$ cat config.mk
export PLATFORM = asap7
export DESIGN_NAME = ball_fsm
export DESIGN_NICKNAME = d
export VERILOG_FILES = /design/src/rtl/ball_fsm.sv
export SDC_FILE = /design/constraint.sdc
export NUM_CORES = 1
export LEC_CHECK = 0
export ABC_AREA = 1
export BUFFER_PORTS_ARGS = -buffer_cell BUFx2_ASAP7_75t_R
export CORE_UTILIZATION = 55
export CORNER = BC
export DETAILED_ROUTE_END_ITERATION = 8
export PLACE_DENSITY = 0.79
export SYNTH_ARGS = -nofsm -noshare
export SYNTH_HDL_FRONTEND = slang
export SYNTH_SLANG_ARGS = --single-unit
$ cat constraint.sdc
# times in ps, capacitances in fF
create_clock -name clock -period 340 [get_ports clock]
set_input_delay 34 -clock clock [delete_from_list [all_inputs] [get_ports clock]]
set_output_delay 34 -clock clock [all_outputs]
set_load 1 [all_outputs]
$ cat src/rtl/ball_fsm.sv
// Ball controller for the 160x120 paddle game: one-pixel ball stepped diagonally,
// drawn as a white/black colour pair for the shared VGA plot path.
module ball_fsm #(
    parameter int MOVE_CYCLES  = 1000000,
    parameter int ERASE_CYCLES = 40002,
    parameter int START_X      = 80,
    parameter int START_Y      = 60,
    parameter int X_MAX        = 159,
    parameter int PADDLE_Y     = 116,
    parameter int PADDLE_W     = 16,
    parameter int Y_LOSE       = 118
) (
    input  logic       clock,
    input  logic       resetn,
    input  logic       start,
    input  logic [7:0] paddle_X,
    output logic [7:0] ballX,
    output logic [6:0] ballY,
    output logic [2:0] colour,
    output logic       gameOver
);

    localparam int CMAX = (MOVE_CYCLES > ERASE_CYCLES) ? MOVE_CYCLES : ERASE_CYCLES;
    localparam int TWC  = $clog2(CMAX + 1);
    localparam int TW   = (TWC < 20) ? 20 : TWC;

    localparam logic [TW-1:0] MOVE_LAST  = TW'(MOVE_CYCLES - 1);
    localparam logic [TW-1:0] ERASE_LAST = TW'(ERASE_CYCLES - 1);
    localparam logic [7:0]    X_START    = 8'(START_X);
    localparam logic [6:0]    Y_START    = 7'(START_Y);
    localparam logic [7:0]    X_EDGE     = 8'(X_MAX);
    localparam logic [6:0]    Y_HIT      = 7'(PADDLE_Y - 1);
    localparam logic [6:0]    Y_END      = 7'(Y_LOSE);
    localparam logic [8:0]    PAD_SPAN   = 9'(PADDLE_W - 1);
    localparam logic [2:0]    WHITE      = 3'b111;
    localparam logic [2:0]    BLACK      = 3'b000;

    typedef enum logic [1:0] {IDLE, DRAW, ERASE, OVER} state_t;

    state_t        state;
    logic [TW-1:0] timer;
    logic          dx_left;   // 1: moving towards x=0
    logic          dy_up;     // 1: moving towards y=0

    logic          nx_left;
    logic          nx_up;
    logic          hit;
    logic [7:0]    nx_x;
    logic [6:0]    nx_y;
    logic [8:0]    x9;
    logic [8:0]    pad_lo;
    logic [8:0]    pad_hi;

    // Next direction and position from the current ones; walls and paddle can
    // reflect both axes in the same step.
    always_comb begin
        x9     = {1'b0, ballX};
        pad_lo = {1'b0, paddle_X};
        pad_hi = pad_lo + PAD_SPAN;
        hit    = !dy_up && (ballY == Y_HIT) && (x9 >= pad_lo) && (x9 <= pad_hi);

        nx_left = dx_left;
        if (!dx_left && ballX == X_EDGE)
            nx_left = 1'b1;
        else if (dx_left && ballX == 8'd0)
            nx_left = 1'b0;
        nx_x = nx_left ? ballX - 8'd1 : ballX + 8'd1;

        nx_up = dy_up;
        if (dy_up && ballY == 7'd0)
            nx_up = 1'b0;
        else if (hit)
            nx_up = 1'b1;
        nx_y = nx_up ? ballY - 7'd1 : ballY + 7'd1;
    end

    always_ff @(posedge clock) begin
        if (!resetn) begin
            state    <= IDLE;
            timer    <= '0;
            ballX    <= X_START;
            ballY    <= Y_START;
            colour   <= WHITE;
            gameOver <= 1'b0;
            dx_left  <= 1'b0;
            dy_up    <= 1'b1;
        end else begin
            case (state)
                IDLE: begin
                    colour <= WHITE;
                    if (!start) begin
                        timer <= '0;
                        state <= DRAW;
                    end
                end
                DRAW: begin
                    if (timer == MOVE_LAST) begin
                        timer  <= '0;
                        colour <= BLACK;
                        state  <= ERASE;
                    end else begin
                        timer  <= timer + TW'(1);
                        colour <= WHITE;
                    end
                end
                ERASE: begin
                    if (timer == ERASE_LAST) begin
                        dx_left <= nx_left;
                        dy_up   <= nx_up;
                        ballX   <= nx_x;
                        ballY   <= nx_y;
                        colour  <= WHITE;
                        timer   <= '0;
                        if (nx_y == Y_END) begin
                            gameOver <= 1'b1;
                            state    <= OVER;
                        end else begin
                            state <= DRAW;
                        end
                    end else begin
                        timer  <= timer + TW'(1);
                        colour <= BLACK;
                    end
                end
                OVER: begin
                    gameOver <= 1'b1;
                    colour   <= WHITE;
                end
                default: state <= IDLE;
            endcase
        end
    end

endmodule

==> impl_metrics.py, run 1 <==
metrics = {
    "status": {
        "outcome": "completed",
    },
    "timing": {
        "slew_headroom": 0.770,
        "fmax_ghz": 3.05,
        "fin_worst_skew_ps": 3.05,
        "finalCritPeriodShare": 0.966,
        "final-hold-violation-count": 0,
        "min_period_ps": 328,
        "setup_viol": 0,
        "worst_pin_slew_ps": 73.7,
        "maxSlewViolCount": 0,
        "fin_hold_ws_ps": 14.1,
        "finalSetupTns_ps": 0,
    },
    "power_and_ir_drop": {
        "p_int_uw": 278,
        "clkPwrFrac": 0.285,
        "seqPwrFrac": 0.476,
        "switchingPower_uw": 124,
        "switching_share": 0.309,
        "p_total_uw": 403,
        "power_frac_comb": 0.238,
        "p_leak_nw": 38.0,
        "ir_worst_vdd_uv": 2940,
        "power_density_nw_per_um2": 7440,
    },
    "logic_synthesis": {
        "synth_nets": 415,
        "ys_seq_area_frac": 0.259,
        "synthCells": 401,
        "netlist_area_um2": 46.2,
        "yosys_warnings": 1,
        "ys_ff_latch": 41,
        "avgSynthCellArea_um2": 0.115,
        "synth_comb_area_leader": "simple AND/OR/NAND/NOR gates",
        "synth_xor_area_frac": 0.0672,
        "synth-compound-area-share": 0.248,
        "synth_adder_area_share": 0.0218,
        "ys_types": 36,
        "synthSimpleGateAreaFrac": 0.310,
    },
    "grt": {
        "grt_pass1_wl_um": 1470,
        "first_global_vias": 3403,
        "grt_max_degree": 15,
        "track_usage": 0.0875,
        "grt.overflow.total": 0,
    },
    "clocking": {
        "clk_latency_ps": 40,
        "cts_hold_buf": 0,
        "clkTransAtPathRegs_ps": 28,
        "cts.sinks": 41,
        "cts_tree": "built",
        "ctsRootBufferMaster": "BUFx2",
        "h-tree-depth": 2,
        "cts_made_buffers": 5,
        "clk_path_buf_depth": 2,
    },
    "cells_and_area": {
        "diodes": 0,
        "drive_gt1_frac": 0.345,
        "fin_util": 0.665,
        "nets": 479,
        "syn_to_final_growth_pct": 17.1,
    },
    "job": {
        "maxCapViolCount": 0,
    },
    "worst_setup_path": {
        "crit_fanout": 5,
        "cp_data_required_time_ps": 369,
        "crit_buf_inv": 3,
        "worstPathArrival_ps": 357,
        "crit_type": "reg2reg",
        "path_delay_family": "compound AO/OA/AOI/OAI gates",
        "cpPeakStageDelay_ps": 45,
        "crit_path_cell_trace": "BUFx3, AND2x2, OAI21x1, AO21x1, AO21x1, AO21x1, NAND2x1, AOI21x1, NOR2x2, INVx3, FAx1, INVx1, NAND2x2, OAI21x1, XOR2x1, NOR2x1, NAND2x1, OAI21x1, NAND2x1, AOI21x1",
        "end_kind": "flip-flop",
        "startpoint_type": "flip-flop",
        "slowest_stage": "DFFHQNx1",
    },
    "floorplanning": {
        "die_h_um": 11.2,
        "start_util": 0.568,
        "fp.dieW_um": 11.2,
        "die_area_um2": 125,
        "io_pins": 30,
        "rows": 33,
        "core_um2": 81.3,
    },
    "routing": {
        "drtIter0Drc": 98,
        "routedWlPerCell_um": 1.61,
        "drc": 0,
        "viasPerCell": 6.61,
        "dr.pass1.iters": 4,
        "drtAntennaViolNets": 0,
        "vias": 3514,
        "wl_um": 856,
    },
    "worst_hold_path": {
        "hp-class": "in2reg",
    },
    "placement": {
        "hpwl_um": 694,
        "io_buffers": 29,
        "gp_congestion": 0.550,
    },
}
power groups by stage:
| stage | Clock (mW) | Sequential (mW) | Combinational (mW) |
|---|---|---|---|
| 4_1_cts | 0.115 | 0.192 | 0.0956 |
| 5_1_grt | 0.120 | 0.192 | 0.100 |
| 3_5_place_dp | 0 | 0.199 | 0.0955 |
| 6_report | 0.115 | 0.192 | 0.0959 |
| 3_3_place_gp | 0 | 0.199 | 0.0942 |
| 2_1_floorplan | 0 | 0.199 | 0.0806 |
layout make-up:
| class | count | area, um2 |
|---|---|---|
| Tap cell | 66 | 1.92 |
| Timing Repair Buffer | 71 | 5.96 |
| Inverter | 73 | 3.35 |
| Clock buffer | 8 | 0.831 |
| Sequential cell | 41 | 12.0 |
| Multi-Input combinational cell | 273 | 30.1 |
| Fill cell | 422 | 27.2 |
worst reg2reg max path, delay by kind of cell, from the launching register on:
family,cells,stage delay [ps]
compound gates,8,100
simple gates,7,84
buf+inv,3,47
flops,1,45
xor+xnor,1,21
fa+ha+maj,1,20
final timing paths:
kind | startpoint | end | cells after the start | slack (ps)
worst max-delay path | ballX[0]$_SDFFE_PN0P_ | gameOver$_SDFFE_PN0P_ | 20 | 12
worst min-delay path | resetn | ballX[7]$_SDFFE_PN0P_ | 3 | 14
worst max register to register | ballX[0]$_SDFFE_PN0P_ | gameOver$_SDFFE_PN0P_ | 20 | 12
worst min register to register | gameOver$_SDFFE_PN0P_ | gameOver$_SDFFE_PN0P_ | 1 | 38
routing by layer:
layer  track usage  wire length, um
M4          0.0159               67
M6               0                0
M5          0.0226               25
M3           0.181              428
M7               0                0
M2           0.202              334
flip-flops by register name, summed over array words and instances, names as in the netlist:
| register | flops |
|---|---|
| ballY | 7 |
| ballX | 8 |
| colour | 1 |
| gameOver | 1 |
| dx_left | 1 |
| timer | 20 |
| dy_up | 1 |
| state | 2 |
layout by cell type (no fill, tap or decap), types with 5 or more instances in the layout:
master	netlist	layout
AOI21x1	16	16
OAI21x1	16	16
OA21x2	12	12
NAND3x1	8	8
NOR2x1	27	26
INVx2	4	7
INVx1	68	64
NAND2x2	4	6
BUFx3	1	39
OA211x2	6	6
AND4x1	8	8
DFFHQNx1	41	41
XOR2x2	15	15
AND3x1	23	23
AND2x2	19	19
AOI22x1	6	6
BUFx2	12	34
NAND2x1	38	36
AO22x1	6	6
OR2x2	6	6
NOR2x2	4	5
AO21x1	30	30
through the flow:
stage	setup WS (ps)	instance area (um2)	std cells
floorplan	-14.6	46.6	401
global placement	-13.6	52.9	522
detailed placement	-19.9	52.9	522
CTS	6.78	53.7	530
global route	-0.701	54.1	532
finish	11.6	54.1	532
kinds of logic (layout without fill, tap and decap cells):
group,count (synthesis),in the layout
flops,41,41
xor+xnor,19,19
compound gates,102,102
fa+ha+maj,6,6
simple gates,146,146
buf+inv,87,152
Yosys cell counts:
cell type,instances,area share
AND2x2,19,0.036
AND3x1,23,0.044
AND4x1,8,0.018
AND5x1,4,0.010
AO21x1,30,0.057
AO221x1,1,0.0032
AO22x1,6,0.017
AO32x1,2,0.0050
AOI211x1,2,0.0076
AOI21x1,16,0.040
AOI221x1,1,0.0044
AOI22x1,6,0.019
BUFx2,12,0.019
BUFx3,1,0.0019
BUFx4f,1,0.0025
DFFHQNx1,41,0.26
FAx1,3,0.013
INVx1,68,0.064
INVx2,4,0.0050
INVx3,1,0.0016
MAJx2,3,0.0085
NAND2x1,38,0.072
NAND2x2,4,0.013
NAND3x1,8,0.028
NOR2x1,27,0.051
NOR2x2,4,0.013
NOR3x2,1,0.0063
OA211x2,6,0.015
OA21x2,12,0.026
OAI21x1,16,0.040
OAI22x1,4,0.013
OR2x2,6,0.011
OR4x1,3,0.0066
OR5x1,1,0.0025
XOR2x1,4,0.015
XOR2x2,15,0.052
what timing repair did:
| item | CTS | global route |
|---|---|---|
| setup endpoints to repair | 0 | 3 |
| gates resized for setup | 0 | 6 |
| setup buffers | 0 | 2 |
No activity file was read; power rests on OpenSTA's default activity.
==> run 2, diff against run 1 <==
--- a/config.mk
+++ b/config.mk
@@ -11,6 +11,7 @@
 export CORNER = BC
 export DETAILED_ROUTE_END_ITERATION = 8
 export PLACE_DENSITY = 0.79
+export REMOVE_ABC_BUFFERS = 1
 export SYNTH_ARGS = -nofsm -noshare
 export SYNTH_HDL_FRONTEND = slang
 export SYNTH_SLANG_ARGS = --single-unit
==> run 2 against run 1 <==
Compared with the run above: setup slack worse by 3.8 ps; combinational power down 0.6%; non-clock buffer count up 5; power down 2.3%; fmax down 1.2%; cell count up 0.94%; global-route usage down 0.20 points; clock skew up 1.3 ps; clock power down 8%; first-iteration DRC count down 20%; via count down 0.17%; critical path type unchanged; critical endpoint is now ballX[7]$_SDFFE_PN0P_; highest routed layer unchanged.
==> impl_metrics.py, run 2 (synthesis results as in run 1) <==
metrics = {
    "routing": {
        "routedWlPerCell_um": 1.56,
        "drtAntennaViolNets": 0,
        "drc": 0,
        "m2_length_um": 329,
        "drtIter0Drc": 78,
        "vias": 3508,
        "wl_m4_um": 66,
        "wl_um": 840,
        "viasPerCell": 6.53,
        "dr.pass1.iters": 3,
        "wl_m3_um": 424,
        "top_layer": "M5",
    },
    "worst_setup_path": {
        "cp-startpoint": "ballX[7]$_SDFFE_PN0P_",
        "crit_path_cell_trace": "INVx1, AND4x1, AO21x1, AND2x2, INVx2, NAND2x1, XOR2x2, OA21x2, MAJx2, MAJx2, FAx1, INVx1, FAx1, AO21x1, AO21x1, OAI21x1, AOI21x1",
        "startpoint_type": "flip-flop",
        "path_common_cell": "AO21x1",
        "cp_data_required_time_ps": 374,
        "r2r_cells": 17,
        "r2r_slack_ps": 8,
        "cpPeakStageDelay_ps": 50,
        "crit_type": "reg2reg",
        "worstPathArrival_ps": 366,
        "rr_startpoint": "ballX[7]$_SDFFE_PN0P_",
        "end_kind": "flip-flop",
        "r2r-end": "ballX[7]$_SDFFE_PN0P_",
        "endpoint": "ballX[7]$_SDFFE_PN0P_",
        "crit_fanout": 4,
        "cp.depth": 17,
        "crit_buf_inv": 3,
        "path_delay_family": "compound AO/OA/AOI/OAI gates",
        "slowest_stage": "DFFHQNx1",
    },
    "clocking": {
        "h-tree-depth": 2,
        "clk_path_buf_depth": 2,
        "cts.sinks": 41,
        "cts_made_buffers": 5,
        "clkTransAtPathRegs_ps": 27,
        "cts_tree": "built",
        "ctsRootBufferMaster": "BUFx2",
        "clk_latency_ps": 41,
    },
    "cells_and_area": {
        "drive_gt1_frac": 0.340,
        "top_register": "timer",
        "final_design_area_no_fill_um2": 54.1,
        "reg.largest.list": "timer: 20 flops, ballX: 8 flops, ballY: 7 flops",
        "final_common_cell": "INVx1",
        "layout_common_cells": "INVx1 (67), BUFx3 (46), DFFHQNx1 (41), NAND2x1 (38), BUFx2 (34)",
        "nets": 484,
        "multi_input_area_um2": 29.9,
        "largest_register_ffs": 20,
        "seq_area_um2": 12.0,
        "diodes": 0,
        "syn_to_final_growth_pct": 17.1,
        "num-fill-cells": 430,
    },
    "floorplanning": {
        "die_area_um2": 125,
        "io_pins": 30,
        "die_h_um": 11.2,
        "start_util": 0.568,
        "rows": 33,
        "fp.dieW_um": 11.2,
        "core_um2": 81.3,
    },
    "power_and_ir_drop": {
        "power_density_nw_per_um2": 7270,
        "p_leak_nw": 38.0,
        "ir_worst_vdd_uv": 3120,
    },
    "status": {
        "outcome": "completed",
    },
    "placement": {
        "hpwl_um": 696,
        "pre_cts_slack_ps": -13.6,
        "gp_congestion": 0.546,
        "dpl_cell_area_um2": 53.2,
        "io_buffers": 29,
    },
    "timing": {
        "fin_worst_skew_ps": 4.40,
        "setup_viol": 0,
        "maxSlewViolCount": 0,
        "fin_hold_ws_ps": 12.7,
        "fmax_ghz": 3.01,
        "setup_ws_ps": 7.81,
        "final-hold-violation-count": 0,
        "finalCritPeriodShare": 0.977,
        "slew_headroom": 0.769,
        "worst_pin_slew_ps": 73.8,
        "min_period_ps": 332,
    },
    "grt": {
        "grt_pass1_wl_um": 1420,
        "grt.overflow.total": 0,
        "first_global_vias": 3271,
        "grt_max_degree": 15,
        "track_usage": 0.0855,
    },
    "job": {
        "maxCapViolCount": 0,
    },
    "worst_hold_path": {
        "hp-class": "in2reg",
    },
}
==> run 2: timing repair <==
action / 4_1_cts / 5_1_grt
setup buffers: 0 / 2
gates resized for setup: 0 / 1
endpoints found under the hold margin: 0 / 0
setup endpoints to repair: 0 / 2
hold buffers: 0 / 0
==> run 2: per-stage QoR <==
stage          setup TNS [ps]   util  total power, mW  instances
2_1_floorplan           -71.3      -            0.270        387
3_3_place_gp            -15.9  0.654            0.294        527
3_5_place_dp            -30.7  0.654            0.294        527
4_1_cts                     0  0.663            0.394        535
5_1_grt                 -1.35  0.665            0.404        537
6_report                    0  0.665            0.393        537
==> run 2: power breakdown <==
group / switching, mW / internal [mW]
Clock: 0.0627 / 0.0433
Combinational: 0.0587 / 0.0365
Sequential: 0.00422 / 0.188
Total: 0.126 / 0.268
==> run 2: final cells by class <==
| cell class | instances | area share |
|---|---|---|
| Multi-Input combinational cell | 273 | 0.553 |
| Sequential cell | 41 | 0.221 |
| Timing Repair Buffer | 76 | 0.116 |
| Inverter | 73 | 0.0609 |
| Tap cell | 66 | 0.0356 |
| Clock buffer | 6 | 0.0110 |
| Clock inverter | 2 | 0.00269 |
==> run 2: worst reg2reg max path, delay by kind of cell (launching register included) <==
kind,cells,stage delay [ps]
compound gates,6,84
fa+ha+maj,4,76
simple gates,3,56
flops,1,50
buf+inv,3,36
xor+xnor,1,24
==> run 2: how the worst min path moves through the flow <==
stage | start | end | slack, ps | depth (start not counted)
2_1_floorplan | resetn | ballX[7]$_SDFFE_PN0P_ | 33 | 2
6_report | resetn | ballX[7]$_SDFFE_PN0P_ | 13 | 3
5_1_grt | resetn | ballX[7]$_SDFFE_PN0P_ | 11 | 3
3_3_place_gp | gameOver$_SDFFE_PN0P_ | gameOver$_SDFFE_PN0P_ | 37 | 1
4_1_cts | resetn | ballX[7]$_SDFFE_PN0P_ | 12 | 3
3_5_place_dp | gameOver$_SDFFE_PN0P_ | gameOver$_SDFFE_PN0P_ | 37 | 1
==> run 2: layer usage <==
layer | GRT usage | up-vias
M2 | 0.199 | 1853
M1 | - | 1446
M4 | 0.0162 | 26
M3 | 0.178 | 183
M6 | 0 | 0
M7 | 0 | -
M5 | 0.0182 | 0
